**src/rtl/rr_stream_mux.sv**
```systemverilog
// Stream multiplexer: one of CHANNELS valid/ready inputs is forwarded to a single
// registered output, picked by an explicit select (MODE=0) or round-robin (MODE=1).
module rr_stream_mux #(
    parameter int WIDTH    = 4,
    parameter int CHANNELS = 4,
    parameter int SELW     = 2,
    parameter int MODE     = 0
) (
    input  logic                      clk,
    input  logic                      rst_n,
    input  logic [CHANNELS*WIDTH-1:0] in_data,
    input  logic [CHANNELS-1:0]       in_valid,
    output logic [CHANNELS-1:0]       in_ready,
    input  logic [SELW-1:0]           sel,
    output logic [WIDTH-1:0]          out_data,
    output logic [SELW-1:0]           out_chan,
    output logic                      out_valid,
    input  logic                      out_ready
);

    logic [WIDTH-1:0] out_data_q,  out_data_d;
    logic [SELW-1:0]  out_chan_q,  out_chan_d;
    logic             out_valid_q, out_valid_d;
    logic [SELW-1:0]  ptr_q,       ptr_d;

    logic             load;
    logic             gnt_valid;
    logic [SELW-1:0]  gnt_idx;

    // Channel index reached k steps after base, wrapping at CHANNELS (not 2**SELW).
    function automatic logic [SELW-1:0] wrap_add(input logic [SELW-1:0] base, input int k);
        int sum;
        sum = int'(base) + k;
        if (sum >= CHANNELS) sum = sum - CHANNELS;
        return SELW'(sum);
    endfunction

    // The slot is free when empty or being drained this cycle; out_ready never
    // reaches the data path, only this enable.
    assign load = !out_valid_q || out_ready;

    // NOTE: every signal assigned in always_comb gets a default first; a path that
    // leaves one unassigned would infer a latch.
    always_comb begin
        gnt_valid = 1'b0;
        gnt_idx   = '0;
        if (MODE == 0) begin
            if ((int'(sel) < CHANNELS) && in_valid[sel]) begin
                gnt_valid = 1'b1;
                gnt_idx   = sel;
            end
        end else begin
            // Walk ptr+1, ptr+2, ... so the last winner has lowest priority.
            for (int k = 1; k <= CHANNELS; k++) begin
                if (!gnt_valid && in_valid[wrap_add(ptr_q, k)]) begin
                    gnt_valid = 1'b1;
                    gnt_idx   = wrap_add(ptr_q, k);
                end
            end
        end
    end

    always_comb begin
        in_ready = '0;
        if (rst_n && load && gnt_valid) begin
            in_ready = CHANNELS'(1) << gnt_idx;
        end
    end

    always_comb begin
        out_data_d  = out_data_q;
        out_chan_d  = out_chan_q;
        out_valid_d = out_valid_q;
        ptr_d       = ptr_q;
        if (load) begin
            if (gnt_valid) begin
                out_valid_d = 1'b1;
                out_data_d  = in_data[int'(gnt_idx)*WIDTH +: WIDTH];
                out_chan_d  = gnt_idx;
                if (MODE == 1) ptr_d = gnt_idx;
            end else begin
                out_valid_d = 1'b0;
            end
        end
    end

    // NOTE: sequential state uses non-blocking assignments so every register
    // samples the pre-edge values regardless of statement order.
    always_ff @(posedge clk) begin
        if (!rst_n) begin
            out_data_q  <= '0;
            out_chan_q  <= '0;
            out_valid_q <= 1'b0;
            ptr_q       <= SELW'(CHANNELS - 1);
        end else begin
            out_data_q  <= out_data_d;
            out_chan_q  <= out_chan_d;
            out_valid_q <= out_valid_d;
            ptr_q       <= ptr_d;
        end
    end

    assign out_data  = out_data_q;
    assign out_chan  = out_chan_q;
    assign out_valid = out_valid_q;

endmodule

```
**config.mk**
```make
export PLATFORM = asap7
export DESIGN_NAME = rr_stream_mux
export DESIGN_NICKNAME = d
export VERILOG_FILES = /design/src/rtl/rr_stream_mux.sv
export SDC_FILE = /design/constraint.sdc
export NUM_CORES = 1
export LEC_CHECK = 0
export BUFFER_PORTS_ARGS = -buffer_cell BUFx2_ASAP7_75t_R
export CAP_MARGIN = 15
export CORE_MARGIN = 2.5
export CORE_UTILIZATION = 44
export CORNER = BC
export DETAILED_ROUTE_END_ITERATION = 8
export MAX_ROUTING_LAYER = M5
export PLACE_DENSITY_LB_ADDON = 0.08
export SLEW_MARGIN = 20
export SYNTH_ARGS = -nofsm -noshare
export SYNTH_HDL_FRONTEND = slang
export SYNTH_SLANG_ARGS = --single-unit
```
**constraint.sdc**
```tcl
# times in ps, capacitances in fF
create_clock -name clk -period 230 [get_ports clk]
set_clock_uncertainty 10 [all_clocks]
set_input_delay 46 -clock clk [delete_from_list [all_inputs] [get_ports clk]]
set_output_delay 46 -clock clk [all_outputs]
set_load 1 [all_outputs]
```
# --- Word level (Yosys, flattened, before mapping) ---
# Index checks and enable logic that the tools add are counted.
word_totals:
  regBits: 7
  latchBits: 0
  ram_bits: 0
  mem_bits_ro: 0
  input_bits: 25
  out_inout_bits: 11
  memories: 0
classes:
  add_sub_neg: 0
  multipliers: 0
  div: 0
  order_cmp: 1
  eq_ne: 0
  shifts: 2
  mux: 6
  bitwise: 0
  n_reduce_logical: 5
op_table:
  columns: ["operator", "count"]
  rows:
  - ["16-bit by 5-bit indexed part select with 4-bit output", 1]
  - ["4-bit 2-to-1 mux", 1]
  - ["1-bit by 2-bit << shifter with 4-bit output, first input constant", 1]
  - ["2-bit by 3-bit < comparator with 1-bit output, second input constant", 1]
  - ["1-bit 2-to-1 mux", 3]
  - ["1-bit binary-select mux with 2-bit select", 1]
  - ["1-bit logical AND", 2]
  - ["2-bit 2-to-1 mux", 1]
  - ["2-bit AND reduction", 1]
  - ["1-bit zero test", 1]
  - ["1-bit logical OR", 1]

# --- Depth between registers and ports, before layout ---
# Gate-level depths: netlist (run 1).
depth:
  word_depth: 5
  ltp_mapped: 7

# --- Least setup slack after synthesis (run 1) ---
# OpenSTA, ideal clock, no wires.
synth_path:
  path_kind: "input to output"
  from: "in sel[0]"
  to: "out in_ready[0]"
  arrival_time_ps: 144.9
  t_required_ps: 174.0
  path_slack_ps: 29.1
  cell_stages: 6
  path_buffers: 1
  path_cell_list: "BUFx6f > INVx6 > OA211x2 > AOI21x1 > OA21x2 > AND4x1"
synth_between:
  elab_chain_cells: 5
  elab_cells_between_ends: 7
synth_lines:
  columns: ["item", "line_no", "text"]
  rows:
  - ["start, declared", "14", "input logic [SELW-1:0] sel,"]
  - ["1-bit binary-select mux with 2-bit select", "48", "if ((int'(sel) < CHANNELS) && in_valid[sel]) begin"]
  - ["1-bit 2-to-1 mux (not written as such)", "48", null]
  - ["2-bit 2-to-1 mux or 1-bit 2-to-1 mux (tied branches)", "48", null]
  - ["1-bit by 2-bit << shifter with 4-bit output or 1-bit logical AND (tied branches)", "66, 65", null]
  - ["4-bit 2-to-1 mux *", "65", "if (rst_n && load && gnt_valid) begin"]
  - ["end, declared", "13", "output logic [CHANNELS-1:0] in_ready,"]
# Every way passes the cells marked *; elsewhere a longest branch is shown, timed or not. The select of a mux whose other input is x is not followed.

# --- Worst setup path in the final report (run 1) ---
layout_path:
  from: "in sel[1]"
  to: "out in_ready[0]"
# The elaborated chain is that of the path after synthesis.

==> impl_metrics.csv, run 1 <==
group,metric,value,unit
outcome,outcome,"finished, final reports clean",
logic_synthesis,synth_area_per_cell,0.1173,um^2
clock_network,cts_tree,"done",
layout,insertedDiodeCount,0,
route,dr.pass1.iters,2,
timing,setup_violations,0,
setup_path,required,174,ps
setup_path,worst-setup-path-type,"primary input to output port",
min_path,hold_class,"primary input to register",
min_path,holdPathStages,2,
setup_path,r2r_slack,72,ps
placement,io_buffers,35,
route,drt_iter0_drc,52,
timing,tightest_slew,62.24,ps
clock_network,clock_latency,27,ps
power,pwr-share-comb,0.371,
timing,hold_viol_final,0,
timing,slew_headroom,0.8055,
global_route,grt_pass1_vias,774,
setup_path,rr_startpoint,"out_valid",
layout,n_fill_cell,100,
timing,period_minus_slack,224.0,ps
placement,place.gp.congestion,0.5243,
die,io_pins,36,
setup_path,critPathSlowestCell,"AND4x1",
power,vdd_drop_max,0.003393,V
layout,final_nets,133,
clock_network,cts_hold_buf,0,
setup_path,crit_fanout,8,
logic_synthesis,yosysUniqueCellTypes,20,
timing,fmax,4464,MHz
route,wl_per_cell,1.837,um
power,sequentialPowerShare,0.360,
route,vias_per_cell,5.644,
clock_network,ctsResizeCount,0,
clock_network,cts.sinks,7,
power,p_clk_frac,0.269,
logic_synthesis,yosysWarnings,1,
job,maxCapViolations,0,
global_route,grt_pass1_wl,380,um
power,power_switching,0.04543,mW
timing,timing.setup.tns,0,ps
power,p_leak,7.040,nW
setup_path,end_kind,"output port",
setup_path,crit_buf_inv,2,
logic_synthesis,synth_nets,92,
setup_path,cp_data_arrival_time,168,ps
die,rows,14,
logic_synthesis,ys_seq_elements,7,
logic_synthesis,syn_inst,67,
setup_path,critical_path.top_delay_family,"compound AO/OA/AOI/OAI gates",
die,die_area,85.12,um^2
power,p_int,0.1080,mW
route,wl,248,um
die,start_util,0.5000,
power,p_sw_frac,0.2961,
setup_path,reg2reg_to,"out_data[0]",
clock_network,path_clk_slew,11,ps
layout,drive_above_1_share,0.6168,
min_path,holdCritStartpoint,"rst_n",
logic_synthesis,ys_seq_area_frac,0.2597,
setup_path,max_stage_delay,22,ps
clock_network,htreeDepth,1,
timing,whs,28.98,ps
logic_synthesis,synth_area,7.859,um^2
route,drc,0,
power,powerDensity,13390,nW/um^2
clock_network,cts_setup_buffers,0,
min_path,min_to,"out_valid",
timing,min_period_over_period,0.9741,
setup_path,cp-start-kind,"primary input",
layout,area_growth,45.82,%
clock_network,root_buffer,"BUFx2",
timing,rsz0062_at_grt,"false",
setup_path,crit_cells,7,
route,ant_nets,0,
setup_path,rr_worst_depth,4,
route,vias,762,
global_route,grt_usage,0.04695,
timing,slew_viol_final,0,
die,die_x,9.226,um
die,coreArea,15.72,um^2
global_route,grt.overflow.total,0,
placement,hpwl,210.2,um
die,fp.dieH,9.226,um
clock_network,cts_buffer_depth,2,
setup_path,crit_chain,"BUFx2 > AND2x2 > AOI21x1 > AOI21x1 > OA21x2 > AND4x1 > BUFx2",
global_route,grt_max_degree,11,
clock_network,numCtsBuffers,3,
-- cells in the mapped netlist, drive strengths merged --
master,n,area [um^2]
AO33,1,0.1458
AND2,3,0.2624
AOI21,2,0.2333
BUF,3,0.4082
OA21,3,0.3062
AND4,2,0.2187
NAND2,6,0.5249
AO221,1,0.1458
OR3,4,0.5249
AND3,2,0.1750
INV,12,0.5978
AO21,5,0.4374
OR2,1,0.1166
DFFHQN,7,2.041
AO32,5,0.5832
NOR2,1,0.08748
OA211,9,1.050
-- per-layer routing --
layer / wire, um / GRT usage / vias up
M7: 0 / - / -
M6: 0 / - / 0
M5: 18 / 0.02608 / 0
M4: 46 / 0.03238 / 15
M3: 100 / 0.06080 / 48
M2: 83 / 0.06135 / 374
M1: - / - / 325
-- cell families after synthesis --
family,after synthesis,synth area share
buf+inv,15,0.1280
simple gates,19,0.2430
compound gates,26,0.3692
flops,7,0.2597
-- layout by cell type, fill, tap and decap left out --
cell type / count
AND4x2: 1
DFFHQNx1: 7
AND4x1: 1
INVx6: 1
AO221x1: 1
OA21x2: 3
AND2x2: 3
BUFx3: 4
OR2x4: 1
OR3x4: 4
OA211x2: 9
AOI21x1: 2
AO32x1: 5
AO21x1: 5
BUFx2: 39
NOR2x1: 1
AO33x2: 1
NAND2x1: 6
INVx1: 11
AND3x1: 2
-- state kept, by name, indices dropped and copies added (netlist names) --
register,flops
out_chan,2
out_valid,1
out_data,4
-- final cells by class --
class | count | area, um^2 | area share
multi-input combinational | 45 | 4.811 | 0.4198
timing repair buffer | 39 | 2.901 | 0.2532
sequential | 7 | 2.041 | 0.1781
tap | 28 | 0.8165 | 0.07125
inverter | 12 | 0.5978 | 0.05216
clock buffer | 4 | 0.2916 | 0.02545
-- worst register-to-register path, delay by kind of cell (launching register included) --
kind	cells	stage delay (ps)
buffers and inverters	1	13
AOI/OAI and AO/OA	3	84
DFF	1	44
-- power groups by stage --
stage	Sequential, mW	Clock (mW)	Combinational, mW
2_1_floorplan	0.0564	0	0.0384
3_3_place_gp	0.0565	0	0.0567
3_5_place_dp	0.0566	0	0.0570
4_1_cts	0.0554	0.0417	0.0573
5_1_grt	0.0556	0.0448	0.0595
6_report	0.0553	0.0413	0.0569
-- stage by stage --
stage | power (mW) | util | cells | instance area [um^2] | setup slack, ps
2_1_floorplan | 0.09476 | - | 67 | 7.859 | 29.13
3_3_place_gp | 0.1133 | 0.7106 | 131 | 11.17 | 8.843
3_5_place_dp | 0.1136 | 0.7106 | 131 | 11.17 | 7.117
4_1_cts | 0.1543 | 0.7291 | 135 | 11.46 | 6.672
5_1_grt | 0.1599 | 0.7291 | 135 | 11.46 | 2.420
6_report | 0.1534 | 0.7291 | 135 | 11.46 | 5.965
-- worst max-delay path by stage --
stage / from / end / slack [ps]
2_1_floorplan: sel[0] / in_ready[0] / 29
3_3_place_gp: sel[1] / in_ready[0] / 9
3_5_place_dp: sel[1] / in_ready[0] / 7
4_1_cts: sel[1] / in_ready[0] / 7
5_1_grt: sel[1] / in_ready[0] / 2
6_report: sel[1] / in_ready[0] / 6
Note: power is estimated with default switching activity, not from simulation.
==> run 2: changes to the inputs <==
--- a/config.mk
+++ b/config.mk
@@ -8,7 +8,7 @@
 export BUFFER_PORTS_ARGS = -buffer_cell BUFx2_ASAP7_75t_R
 export CAP_MARGIN = 15
 export CORE_MARGIN = 2.5
-export CORE_UTILIZATION = 44
+export CORE_UTILIZATION = 47
 export CORNER = BC
 export DETAILED_ROUTE_END_ITERATION = 8
 export MAX_ROUTING_LAYER = M5
==> constraint.sdc (replaced) <==
# times in ps, capacitances in fF
create_clock -name clk -period 260 [get_ports clk]
set_clock_uncertainty 10 [all_clocks]
set_input_delay 52 -clock clk [delete_from_list [all_inputs] [get_ports clk]]
set_output_delay 52 -clock clk [all_outputs]
set_load 1 [all_outputs]
==> impl_metrics.csv, run 2 (same netlist as run 1, synthesis figures left out) <==
group,metric,value,unit
clock_network,ctsResizeCount,0,
route,vias,752,
die,rows,14,
route,vias_per_cell,5.740,
die,coreArea,15.31,um^2
die,io_pins,36,
layout,mostFrequentLayoutCell,"BUFx2",
setup_path,cp-start-kind,"primary input",
power,p_leak,6.746,nW
route,drc,0,
setup_path,max_stage_delay,30,ps
setup_path,rr_worst_depth,4,
timing,tightest_slew,62.82,ps
layout,n_fill_cell,102,
setup_path,end_kind,"output port",
route,wl,238,um
clock_network,htreeDepth,1,
job,maxCapViolations,0,
die,fp.dieH,9.089,um
route,wl_m2,77,um
timing,slew_headroom,0.8037,
global_route,grt_max_degree,13,
clock_network,root_buffer,"BUFx2",
placement,io_buffers,35,
setup_path,reg2reg_to,"out_data[1]",
global_route,grt_pass1_wl,345,um
layout,final_cell_area,11.11,um^2
setup_path,crit_fanout,9,
timing,min_period_over_period,0.9346,
global_route,grt.overflow.total,0,
placement,dpl_cell_area,10.82,um^2
route,dr_wl_m4,49,um
clock_network,cts_hold_buf,0,
layout,final_nets,129,
setup_path,critPathSlowestCell,"OA211x2",
global_route,grt_usage,0.04621,
route,ant_nets,0,
layout,area_growth,41.37,%
outcome,outcome,"finished, final reports clean",
timing,setup_violations,0,
setup_path,rr_startpoint,"out_valid",
min_path,hold_class,"primary input to register",
timing,period_minus_slack,243.0,ps
die,die_x,9.089,um
timing,timing.setup.tns,0,ps
setup_path,cp_data_arrival_time,181,ps
layout,insertedDiodeCount,0,
clock_network,numCtsBuffers,3,
route,m3WireLength,81,um
setup_path,r2r_slack,101,ps
placement,place.gp.congestion,0.5169,
clock_network,clock_latency,28,ps
timing,slew_viol_final,0,
setup_path,cp_common_cell,"BUFx2",
global_route,grt_pass1_vias,700,
timing,rsz0062_at_grt,"false",
timing,fmax,4115,MHz
die,die_area,82.61,um^2
power,vdd_drop_max,0.002616,V
clock_network,path_clk_slew,11,ps
die,start_util,0.5134,
layout,layout_common_cells,"BUFx2 (39), INVx1 (11), OA211x2 (9), DFFHQNx1 (7), NAND2x1 (6)",
clock_network,cts_buffer_depth,2,
timing,hold_viol_final,0,
clock_network,cts.sinks,7,
setup_path,required,198,ps
layout,largest_register_ffs,4,
clock_network,cts_tree,"done",
setup_path,worst-setup-path-type,"primary input to output port",
min_path,holdCritStartpoint,"rst_n",
layout,drive_above_1_share,0.6019,
route,dr.pass1.iters,3,
power,powerDensity,11950,nW/um^2
setup_path,crit_chain,"BUFx2 > INVx6 > OA211x2 > AOI21x1 > OA21x2 > AND4x1 > BUFx2",
min_path,holdPathStages,2,
clock_network,cts_setup_buffers,0,
route,wl_per_cell,1.817,um
placement,hpwl,202.3,um
min_path,min_to,"out_valid",
route,drt_iter0_drc,36,
-- run 2: how the worst max path moves through the flow --
stage,start,end
detailed placement,sel[0],in_ready[0]
floorplan,sel[0],in_ready[0]
global placement,sel[0],in_ready[0]
global route,sel[0],in_ready[0]
CTS,sel[0],in_ready[0]
finish,sel[0],in_ready[0]
-- run 2: metrics by stage --
| stage | utilization | hold WS [ps] | instances | total power [mW] | setup WS, ps |
|---|---|---|---|---|---|
| floorplan | - | 37.09 | 67 | 0.08383 | 47.13 |
| global placement | 0.7067 | 35.85 | 127 | 0.09815 | 17.84 |
| detailed placement | 0.7067 | 36.70 | 127 | 0.09843 | 17.52 |
| CTS | 0.7257 | 34.41 | 131 | 0.1340 | 17.55 |
| global route | 0.7257 | 34.31 | 131 | 0.1379 | 12.08 |
| finish | 0.7257 | 35.01 | 131 | 0.1328 | 17.00 |
-- run 2: final cells by class --
cell class                      instances  area [um^2]  area share
Timing Repair Buffer                   35        2.552      0.2297
Inverter                               12       0.5978     0.05381
Tap cell                               28       0.8165     0.07349
Sequential cell                         7        2.041      0.1837
Clock buffer                            4       0.2916     0.02625
Multi-Input combinational cell         45        4.811      0.4331
-- run 2: worst max-delay path, delay by kind of cell --
family / cells / cell delay [ps]
AOI/OAI and AO/OA: 3 / 59
buffers and inverters: 3 / 47
and+or+nand+nor: 1 / 21
-- run 2: power by group --
group | internal [mW] | leakage, nW | switching, mW | total, mW
clock network | 0.0203 | 0.174 | 0.0156 | 0.0358
registers | 0.0463 | 1.13 | 0.00272 | 0.0490
logic | 0.0273 | 5.45 | 0.0206 | 0.0479
-- run 2: metal layers --
| layer | GRT usage | vias up | part of all wire |
|---|---|---|---|
| M1 | - | 317 | - |
| M2 | 0.06152 | 360 | 0.32 |
| M3 | 0.05162 | 55 | 0.34 |
| M4 | 0.03163 | 20 | 0.21 |
| M5 | 0.03560 | 0 | 0.12 |
| M6 | - | 0 | 0 |
| M7 | - | - | 0 |
